[src/rtl/bus_arbiter_rr_pkg.sv]
// Shared arbitration types: default master count, request/grant vector,
// empty-vector constants and the arbiter state encoding.
package arbitration;

  localparam int unsigned N_MASTERS_DEF = 4;

  typedef logic [N_MASTERS_DEF-1:0] arb_vector;

  localparam arb_vector NO_GRANT   = '0;
  localparam arb_vector NO_REQUEST = '0;

  typedef enum logic {
    READY = 1'b0,
    BUSY  = 1'b1
  } arb_state_t;

endpackage

[src/rtl/arb_rr_picker.sv]
// Stateless request picker: fixed priority from index 0, or round-robin
// scanning upward from start_i with wrap-around.
module arb_rr_picker #(
  parameter  int unsigned N  = 4,
  localparam int unsigned IW = $clog2(N)
) (
  input  logic [N-1:0]  req_i,
  input  logic [IW-1:0] start_i,
  input  logic          rr_en_i,
  output logic [N-1:0]  grant_o,
  output logic [IW-1:0] idx_o
);

  int unsigned   sum;
  logic [IW-1:0] cand;
  logic          found;

  // First asserted request in scan order wins; nothing asserted gives all-zero.
  always_comb begin
    grant_o = '0;
    idx_o   = '0;
    found   = 1'b0;
    sum     = 0;
    cand    = '0;
    for (int unsigned i = 0; i < N; i++) begin
      sum = int'(start_i) + i;
      if (sum >= N) sum = sum - N;
      cand = rr_en_i ? IW'(sum) : IW'(i);
      if (!found && req_i[cand]) begin
        found         = 1'b1;
        grant_o[cand] = 1'b1;
        idx_o         = cand;
      end
    end
  end

endmodule

[src/rtl/bus_arbiter_rr.sv]
// Bus arbiter with round-robin / fixed-priority selection, back-to-back
// grants on bus_ack and an optional grant timeout.
module bus_arbiter_rr
  import arbitration::*;
#(
  parameter  int unsigned N_MASTERS = N_MASTERS_DEF,
  parameter  int unsigned TIMEOUT   = 16,
  localparam int unsigned IW        = $clog2(N_MASTERS)
) (
  input  logic                 clk,
  input  logic                 reset_n,
  input  logic                 rr_en,
  input  logic [N_MASTERS-1:0] bus_req,
  input  logic                 bus_ack,
  output logic [N_MASTERS-1:0] bus_grant,
  output logic [IW-1:0]        grant_id,
  output logic                 busy,
  output logic                 timeout
);

  localparam int unsigned CW_RAW = $clog2(TIMEOUT + 1);
  localparam int unsigned CW     = (CW_RAW > 0) ? CW_RAW : 1;
  localparam int unsigned T_LAST = (TIMEOUT > 0) ? TIMEOUT - 1 : 0;

  arb_state_t           state_q, state_d;
  logic [N_MASTERS-1:0] grant_q, grant_d;
  logic [IW-1:0]        id_q, id_d;
  logic [IW-1:0]        last_q, last_d;
  logic [CW-1:0]        cnt_q, cnt_d;
  logic                 to_q, to_d;

  logic [IW-1:0]        start_idx;
  logic [N_MASTERS-1:0] pick_grant;
  logic [IW-1:0]        pick_idx;
  logic                 any_req;
  logic                 expired;

  assign start_idx = (last_q == IW'(N_MASTERS - 1)) ? '0 : last_q + IW'(1);
  assign any_req   = |bus_req;
  assign expired   = (TIMEOUT > 0) && (cnt_q == CW'(T_LAST));

  arb_rr_picker #(.N(N_MASTERS)) u_picker (
    .req_i   (bus_req),
    .start_i (start_idx),
    .rr_en_i (rr_en),
    .grant_o (pick_grant),
    .idx_o   (pick_idx)
  );

  always_comb begin
    state_d = state_q;
    grant_d = grant_q;
    id_d    = id_q;
    last_d  = last_q;
    cnt_d   = cnt_q;
    to_d    = 1'b0;
    unique case (state_q)
      READY: begin
        if (any_req) begin
          state_d = BUSY;
          grant_d = pick_grant;
          id_d    = pick_idx;
          last_d  = pick_idx;
          cnt_d   = '0;
        end else begin
          grant_d = '0;
          id_d    = '0;
        end
      end
      BUSY: begin
        // An ack in the expiry cycle takes precedence over the timeout.
        if (bus_ack) begin
          if (any_req) begin
            grant_d = pick_grant;
            id_d    = pick_idx;
            last_d  = pick_idx;
            cnt_d   = '0;
          end else begin
            state_d = READY;
            grant_d = '0;
            id_d    = '0;
          end
        end else if (expired) begin
          state_d = READY;
          grant_d = '0;
          id_d    = '0;
          last_d  = id_q;
          to_d    = 1'b1;
        end else if (cnt_q != '1) begin
          cnt_d = cnt_q + CW'(1);
        end
      end
      default: state_d = READY;
    endcase
  end

  always_ff @(posedge clk or negedge reset_n) begin
    if (!reset_n) begin
      state_q <= READY;
      grant_q <= '0;
      id_q    <= '0;
      last_q  <= IW'(N_MASTERS - 1);
      cnt_q   <= '0;
      to_q    <= 1'b0;
    end else begin
      state_q <= state_d;
      grant_q <= grant_d;
      id_q    <= id_d;
      last_q  <= last_d;
      cnt_q   <= cnt_d;
      to_q    <= to_d;
    end
  end

  assign bus_grant = grant_q;
  assign grant_id  = id_q;
  assign busy      = (state_q == BUSY);
  assign timeout   = to_q;

endmodule
[config.mk]
export PLATFORM = ihp-sg13g2
export DESIGN_NAME = bus_arbiter_rr
export DESIGN_NICKNAME = d
export VERILOG_FILES = /design/src/rtl/bus_arbiter_rr_pkg.sv /design/src/rtl/arb_rr_picker.sv /design/src/rtl/bus_arbiter_rr.sv
export SDC_FILE = /design/constraint.sdc
export NUM_CORES = 1
export LEC_CHECK = 0
export ABC_AREA = 1
export BUFFER_PORTS_ARGS = -buffer_cell sg13g2_buf_2
export CORE_AREA = 22 22 85 88
export DETAILED_ROUTE_END_ITERATION = 8
export DIE_AREA = 0 0 107 110
export PLACE_DENSITY = 0.74
export SYNTH_ARGS = -nofsm -noshare
export SYNTH_HDL_FRONTEND = slang
export SYNTH_SLANG_ARGS = --single-unit
[constraint.sdc]
create_clock -name clk -period 3 [get_ports clk]
set_input_delay 0.3 -clock clk [delete_from_list [all_inputs] [get_ports clk]]
set_output_delay 0.3 -clock clk [all_outputs]
set_load 0.01 [all_outputs]
==> results of run 1 <==
[sequential cells by signal, indices dropped and copies added, names as in the netlist]
signal,cells
grant_id,2
last_q,2
timeout,1
busy,1
bus_grant,4
cnt_q,5
[cells in the final DEF (no fill, tap or decap), types with 2 or more instances in the layout]
| master | synthesis | layout |
|---|---|---|
| nor2_1 | 12 | 12 |
| nor2b_1 | 4 | 4 |
| o21ai_1 | 6 | 6 |
| nand2_2 | 10 | 10 |
| nand2b_1 | 2 | 2 |
| a21oi_1 | 4 | 4 |
| a22oi_1 | 4 | 4 |
| a221oi_1 | 2 | 2 |
| inv_1 | 19 | 20 |
| buf_1 | 0 | 4 |
| dfrbpq_1 | 15 | 15 |
| nand3_1 | 23 | 23 |
| nand2_1 | 34 | 34 |
| buf_2 | 0 | 20 |
[per-layer routing]
metal | global-route usage | vias to the layer above | part of all wire
Metal1 | - | 523 | -
Metal2 | 0.113 | 423 | 0.54
Metal3 | 0.0656 | 12 | 0.45
Metal4 | 0 | 0 | 0.0097
Metal5 | 0 | - | 0
[power groups by stage]
stage,registers [mW],clock network (mW),logic [mW]
after CTS,0.333,0.0807,0.172
after detailed placement,0.337,0,0.172
final,0.332,0.0787,0.172
after floorplan,0.339,0,0.117
after global routing,0.336,0.0895,0.193
after global placement,0.337,0,0.165
[cell families after synthesis]
kind of cell,count (synthesis),synth area share
and+or+nand+nor,91,0.429
buffers and inverters,21,0.0743
AOI/OAI and AO/OA,16,0.0903
DFF,15,0.407
[layout make-up]
class | instances | area [um^2] | area share
clock buffers | 5 | 45.4 | 0.0227
multi-input cells | 107 | 938 | 0.469
inverters | 20 | 111 | 0.0554
clock inverters | 1 | 5.44 | 0.00272
repair buffers | 19 | 165 | 0.0826
flip-flops and latches | 15 | 735 | 0.368
[how the worst max path moves through the flow]
| stage | endpoint | slack [ns] | cells after the start |
|---|---|---|---|
| 2_1_floorplan | last_q[0] | 1.80 | 11 |
| 3_3_place_gp | bus_grant[1] | 1.56 | 13 |
| 3_5_place_dp | last_q[0] | 1.48 | 13 |
| 4_1_cts | bus_grant[0] | 1.63 | 12 |
| 5_1_grt | bus_grant[0] | 1.49 | 12 |
| 6_report | last_q[0] | 1.62 | 12 |
[stage by stage]
step / total power, mW / std cells
6_report: 0.583 / 167
5_1_grt: 0.619 / 167
4_1_cts: 0.586 / 167
3_5_place_dp: 0.509 / 161
3_3_place_gp: 0.502 / 161
2_1_floorplan: 0.456 / 143
==> impl_metrics.toml, run 1 <==
[outcome]
run_status = "finished, final reports clean"

[synth]
synthCells = 143
synth.area.top_cells = "dfrbpq_1, nand2_1, nand3_1"
synthFlopType = "dfrbpq_1"
syn_area_per_cell_um2 = 12.6
synth_cell_type_count = 20
ys_warn_count = 1
ys_ff_latch = 15
synth_top_area_share = 0.407
synthTopCellsByCount = "nand2_1, nand3_1, inv_1, dfrbpq_1, nor2_1"
synth.most_common_cell = "nand2_1"
yosysSeqAreaShare = 0.407
synth_top_area_cell = "dfrbpq_1"
syn_area_um2 = 1810
synth_nets = 151

[timing]
worst_slew_pin_slew_ns = 0.346
timing.hold.ws_ns = 0.283
clock.fmax_mhz = 726
rsz0062_at_grt = "no"
setup_ws_ns = 1.62
layout_min_cycle_time_ns = 1.38
finalHoldViolCount = 0
fin_setup_tns_ns = 0
drv_fanout = 0
drv_slew = 0
worst_slew_margin_rel = 0.862
finalCritPeriodShare = 0.459
finalClockSkew_ns = 0.00563
setup_viol = 0

[die]
initial_core_util = 0.447
die_h_um = 110
fp.dieW_um = 107
num_rows = 17
n_tap_cell = 0
core_area_um2 = 4040
io_pins = 16
die_area_um2 = 11800

[cts]
htreeDepth = 2
cts.sink_count = 15
tritoncts = "built"
clk_pin_slew_ns = 0.05
cts_hold_buf = 0
cts_root_buf = "buf_2"
cts_setup_buffers = 0
cts_inserted_buffers = 5
clk_latency_ns = 0.18
clk_path_buf_depth = 2
post_cts_resized = 0

[global_routing]
antenna_found_initial = 0
grt_use_total = 0.0434
grt-ovfl-total = 0
grt_max_degree = 9
grt_pass1_vias = 982
grt_pass1_wl_um = 5610

[setup_path]
crit_type = "flop to flop"
worst_setup_path_end_kind = "flop"
reg2reg_depth = 12
max_stage_delay_ns = 0.21
r2r_start = "last_q[0]"
crit_buf_inv = 2
cp_common_cell = "nand2_1"
cp_cell_sequence = "buf_1 > nand2_1 > inv_1 > a21oi_1 > nand2_2 > nand2_2 > nor2_1 > nor2b_1 > nand2_1 > nand3_1 > nand2_1 > nand2_1"
critPathRequiredTime_ns = 3.07
critPathArrivalTime_ns = 1.45
reg2reg_slack_ns = 1.62
r2r_end = "last_q[0]"
crit_slowest_cell = "dfrbpq_1"
critPathMaxFanout = 8
startpoint = "last_q[0]"
start_kind = "flop"
path_delay_family = "simple AND/OR/NAND/NOR gates"

[hold_path]
hp-class = "flop to flop"
hold_path_end = "cnt_q[4]"
min_from = "cnt_q[4]"
hold-path-cell-count = 1

[place]
post-place-ws_ns = 1.48
placed_cell_area_um2 = 1950
numPortBuffers = 15
gp_congestion = 0.502
hpwl_um = 2660

[finish]
fillers = 273
drive_gt1_frac = 0.204
area_growth_pct = 10.6
diodes = 0
nNetsFinal = 176
fin_area_um2 = 2000
final_util = 0.495

[power]
p_leak_nw = 131
irDropWorstVdd_mv = 2.21
powerDensity_nw_per_um2 = 292
combPwrFrac = 0.295
seqPwrFrac = 0.570
switching_power_mw = 0.167
p_int_mw = 0.416
power_switching_share = 0.286
clockPowerShare = 0.135

[drt]
dr_wl_metal4_um = 32
wl_um = 3320
drc = 0
drtPass1Iterations = 4
wl_per_cell_um = 19.9
via_per_inst = 5.74
wl_metal2_um = 1800
first_iter_violations = 48
wl_metal3_um = 1480
vias = 958
ant_nets = 0

[run]
cap_violations = 0
Power figures use the tool's default switching activity.
==> run 2: changes to the inputs <==
Clock period 3 ns to 1.3 ns, I/O delays scaled along.
==> impl_metrics.toml, run 2 (synthesized netlist as in run 1, its figures left out) <==
[outcome]
run_status = "finished, final reports clean"

[global_routing]
use_metal2 = 0.104
antenna_found_initial = 0
grt_use_total = 0.0416
use_metal3 = 0.0656
grt_pass1_wl_um = 5400
grt-ovfl-total = 0
top_usage_layer = "Metal2"
grt_pass1_vias = 954
grt_max_degree = 9
use_metal4 = 0.00123

[cts]
cts.sink_count = 15
clk_latency_ns = 0.18
cts_hold_buf = 0
tritoncts = "built"
clk_pin_slew_ns = 0.05
clk_path_buf_depth = 2
cts_root_buf = "buf_2"
htreeDepth = 2
cts_inserted_buffers = 5

[finish]
regMostFlops = "cnt_q"
drive_gt1_frac = 0.225
layout_common_cells = "nand2_1, nand3_1, buf_2, inv_1, dfrbpq_1"
largest_reg_flops = 5
fin_area_um2 = 2100
diodes = 0
final_common_cell = "nand2_1"
area_growth_pct = 16.2
fillers = 264
multiInputGateArea_um2 = 945
nNetsFinal = 187
final_util = 0.520
seqCellArea_um2 = 737

[setup_path]
startpoint = "last_q[0]"
critPathMaxFanout = 6
worst_setup_path_end_kind = "flop"
cp_cell_sequence = "nand2_2 > buf_1 > nand2_2 > nand2_2 > nand2b_2 > nor2b_2 > buf_2 > nand2_1 > nand2_1 > nand3_1 > nand2_1 > nand2_1"
crit_slowest_cell = "dfrbpq_2"
critPathRequiredTime_ns = 1.36
crit_buf_inv = 2
cp_common_cell = "nand2_1"
max_stage_delay_ns = 0.22
crit_type = "flop to flop"
critPathArrivalTime_ns = 1.28
start_kind = "flop"
r2r_start = "last_q[0]"
path_delay_family = "simple AND/OR/NAND/NOR gates"

[timing]
layout_min_cycle_time_ns = 1.22
drv_fanout = 0
finalHoldViolCount = 0
setup_ws_ns = 0.0801
finalClockSkew_ns = 0.00280
worst_slew_margin_rel = 0.905
finalCritPeriodShare = 0.938
setup_viol = 0
clock.fmax_mhz = 820
drv_slew = 0
worst_slew_pin_slew_ns = 0.239

[drt]
ant_nets = 0
wl_um = 3330
first_iter_violations = 70
drtPass1Iterations = 4
drc = 0
via_per_inst = 5.49
wl_per_cell_um = 18.7
vias = 977

[die]
initial_core_util = 0.447
io_pins = 16
core_area_um2 = 4040
die_h_um = 110
fp.dieW_um = 107
die_area_um2 = 11800
n_tap_cell = 0
num_rows = 17

[place]
placed_cell_area_um2 = 1990
numPortBuffers = 15
post-place-ws_ns = 0.0130
gp_congestion = 0.503
hpwl_um = 2660

[run]
cap_violations = 0

[power]
p_leak_nw = 126
powerDensity_nw_per_um2 = 657
irDropWorstVdd_mv = 5.89
total_power_mw = 1.38

[hold_path]
hp-class = "input port to asynchronous set/reset pin"
[run 2: cell types whose count changed in the layout (fill, tap and decap cells not counted)]
| cell | previous run | this run |
|---|---|---|
| buf_2 | 20 | 22 |
| buf_1 | 4 | 12 |
| nand2_1 | 34 | 32 |
| dfrbpq_2 | 0 | 1 |
| dfrbpq_1 | 15 | 14 |
| nand2_2 | 10 | 12 |
| buf_4 | 0 | 1 |
[run 2: final timing paths]
| path | endpoint | slack, ns | cells past startpoint |
|---|---|---|---|
| worst max-delay path | last_q[0] | 0.08 | 12 |
| worst min-delay path | bus_grant[1] | 0.19 | 1 |
| worst max register to register | last_q[0] | 0.08 | 12 |
| worst min register to register | cnt_q[4] | 0.28 | 1 |
| max in group asynchronous | cnt_q[3] | 0.83 | 2 |
| min in group clk | cnt_q[4] | 0.24 | 4 |
[run 2: stage by stage]
stage	std cells	hold slack, ns	TNS (ns)
2_1_floorplan	143	0.227	0
3_3_place_gp	167	0.270	0
3_5_place_dp	167	0.270	0
4_1_cts	173	0.190	0
5_1_grt	178	0.187	-0.00780
6_report	178	0.194	0
[run 2: timing repair]
| action | CTS | global route |
|---|---|---|
| setup buffers | 0 | 5 |
| gates resized for setup | 0 | 6 |
| endpoints found under the setup margin | 0 | 8 |
| endpoints found under the hold margin | 0 | 0 |
[run 2: area by class of cell]
type,instances,share of cell area
inverters,20,0.0527
clock buffers,5,0.0216
flip-flops and latches,15,0.351
clock inverters,1,0.00259
repair buffers,30,0.122
multi-input cells,107,0.450
[run 2: per-layer routing]
layer   up-vias  wire length [um]
Metal1      550                 -
Metal5        -                 0
Metal2      408              1800
Metal3       19              1430
Metal4        0                97
[run 2: report_power, final]
part	internal (mW)	switching, mW	total, mW
registers	0.736	0.0374	0.773
clock network	0.0780	0.0965	0.175
logic	0.176	0.255	0.432
==> run 3: changes to the inputs <==
--- a/config.mk
+++ b/config.mk
@@ -6,10 +6,9 @@
 export NUM_CORES = 1
 export LEC_CHECK = 0
-export ABC_AREA = 1
 export BUFFER_PORTS_ARGS = -buffer_cell sg13g2_buf_2
 export CORE_AREA = 22 22 85 88
 export DETAILED_ROUTE_END_ITERATION = 8
 export DIE_AREA = 0 0 107 110
-export PLACE_DENSITY = 0.74
+export PLACE_DENSITY = 0.86
 export SYNTH_ARGS = -nofsm -noshare
 export SYNTH_HDL_FRONTEND = slang
==> constraint.sdc (replaced) <==
create_clock -name clk -period 1.3 [get_ports clk]
set_input_delay 0.26 -clock clk [delete_from_list [all_inputs] [get_ports clk]]
set_output_delay 0.26 -clock clk [all_outputs]
set_load 0.01 [all_outputs]
==> impl_metrics.toml, run 3 <==
[synth]
synthFlopType = "dfrbpq_1"
synth.most_common_cell = "a21oi_1"
syn_area_per_cell_um2 = 14.4
ys_ff_latch = 15
synth_top_area_share = 0.329
synthTopCellsByCount = "a21oi_1, dfrbpq_1, nor2_1, o21ai_1"
synth_top_area_cell = "dfrbpq_1"
syn_area_um2 = 2230
synth.area.top_cells = "dfrbpq_1, a21oi_1, buf_16"
synth_cell_type_count = 34
synth_nets = 163
ys_warn_count = 1
synthCells = 155
yosysSeqAreaShare = 0.329

[timing]
drv_slew = 0
finalClockSkew_ns = 0.00294
rsz0062_at_grt = "no"
worst_slew_pin_slew_ns = 0.245
fin_setup_tns_ns = 0
drv_fanout = 0
clock.fmax_mhz = 847
layout_min_cycle_time_ns = 1.18
setup_viol = 0
finalHoldViolCount = 0
finalCritPeriodShare = 0.908
worst_slew_margin_rel = 0.902

[setup_path]
critPathMaxFanout = 8
worst_setup_path_end_kind = "flop"
crit_type = "flop to flop"
critPathArrivalTime_ns = 1.22
r2r_start = "last_q[1]"
startpoint = "last_q[1]"
critPathRequiredTime_ns = 1.34
start_kind = "flop"
reg2reg_depth = 9

[place]
gp_congestion = 0.473
placed_cells = 175
numPortBuffers = 15
hpwl_um = 3460

[global_routing]
top_usage_layer = "Metal2"
grt_pass1_vias = 1164
grt-ovfl-total = 0
grt_use_total = 0.0520
grt_pass1_wl_um = 6830
grt_max_degree = 9
use_metal2 = 0.141
use_metal3 = 0.0729
antenna_found_initial = 0
use_metal4 = 0.00163

[cts]
htreeDepth = 2
clk_path_buf_depth = 2
cts.sink_count = 15
cts_root_buf = "buf_2"
clk_pin_slew_ns = 0.05
cts_hold_buf = 0
cts_inserted_buffers = 5
tritoncts = "built"
clk_latency_ns = 0.17

[die]
fp.dieW_um = 107
io_pins = 16
core_area_um2 = 4040
initial_core_util = 0.553
die_area_um2 = 11800
n_tap_cell = 0
die_h_um = 110
num_rows = 17

[finish]
final_common_cell = "buf_2"
nNetsFinal = 192
largest_reg_flops = 5
diodes = 0
area_growth_pct = 3.33
fin_cells = 183
fillers = 240
drive_gt1_frac = 0.197
layout_common_cells = "buf_2, a21oi_1, nor2_1, o21ai_1, buf_1"
regMostFlops = "cnt_q"

[hold_path]
min_from = "grant_id[0]"
hold-path-cell-count = 2
hp-class = "flop to flop"

[drt]
via_per_inst = 6.87
ant_nets = 0
first_iter_violations = 164
wl_um = 4270
wl_metal3_um = 1730
wl_per_cell_um = 23.3
drc = 0
dr_wl_metal4_um = 370
drtPass1Iterations = 4
wl_metal2_um = 2170
vias = 1258

[power]
total_power_mw = 1.28
powerDensity_nw_per_um2 = 556
p_leak_nw = 116
irDropWorstVdd_mv = 3.11

[run]
cap_violations = 0

[outcome]
run_status = "finished, final reports clean"
## run 3: cell types whose count changed in the layout (fill, tap and decap cells not counted), moves of 6 or more
cell	delta
nand2b_1	+6
nand2_1	-21
o21ai_1	+9
a21oi_1	+13
nand3_1	-12
inv_1	-15
nand2_2	-11
## run 3: cell type report
type	instances	area, um^2	share of cell area
multi-input combinational	124	1210	0.524
sequential	15	738	0.320
timing repair buffer	34	288	0.125
clock buffer	5	45.4	0.0197
inverter	4	21.8	0.00943
clock inverter	1	5.44	0.00236
## run 3: repair_timing
action	CTS	global route
setup buffers	0	2
resized for setup	0	3
endpoints found under the setup margin	0	3
## run 3: per-stage QoR
step,instance area [um^2],setup WS [ns],utilization,hold slack [ns]
finish,2310,0.119,0.571,0.312
global placement,2240,0.0780,0.553,0.294
CTS,2290,0.0879,0.566,0.319
floorplan,2230,0.245,-,0.269
global route,2310,0.00356,0.571,0.329
detailed placement,2240,0.0305,0.553,0.304
## run 3: worst paths after layout
path / end / slack [ns]
hold / removal: grant_id[0] / 0.31
setup / recovery: grant_id[1] / 0.12
max in group asynchronous: bus_grant[1] / 0.68
hold reg to reg: grant_id[0] / 0.31
min in group asynchronous: last_q[0] / 0.34
setup reg to reg: grant_id[1] / 0.12
## run 3: logic make-up after synthesis
| kind of cell | Yosys count | synth area share |
|---|---|---|
| buffers and inverters | 16 | 0.130 |
| AO/OA/AOI/OAI | 44 | 0.203 |
| AND/OR/NAND/NOR | 79 | 0.331 |
| flip-flops | 15 | 0.329 |
| XOR/XNOR | 1 | 0.00650 |
## run 3: per-layer routing
| layer | share of wire | vias up |
|---|---|---|
| Metal5 | 0 | - |
| Metal4 | 0.087 | 0 |
| Metal3 | 0.40 | 70 |
| Metal2 | 0.51 | 571 |
| Metal1 | - | 617 |
## run 3: critical path, cell delays in order (launching register included)
cell      delay [ns]
dfrbpq_2        0.22
buf_4           0.12
nand2_2         0.08
nor4_2          0.13
a221oi_1        0.08
buf_2           0.13
buf_1           0.07
nor2_1          0.06
nor2_1          0.05
a22oi_1         0.10
## run 3: report_power, final
part	switching [mW]	total (mW)	internal, mW
clock	0.0964	0.175	0.0781
combinational	0.213	0.371	0.158
sequential	0.0386	0.737	0.698
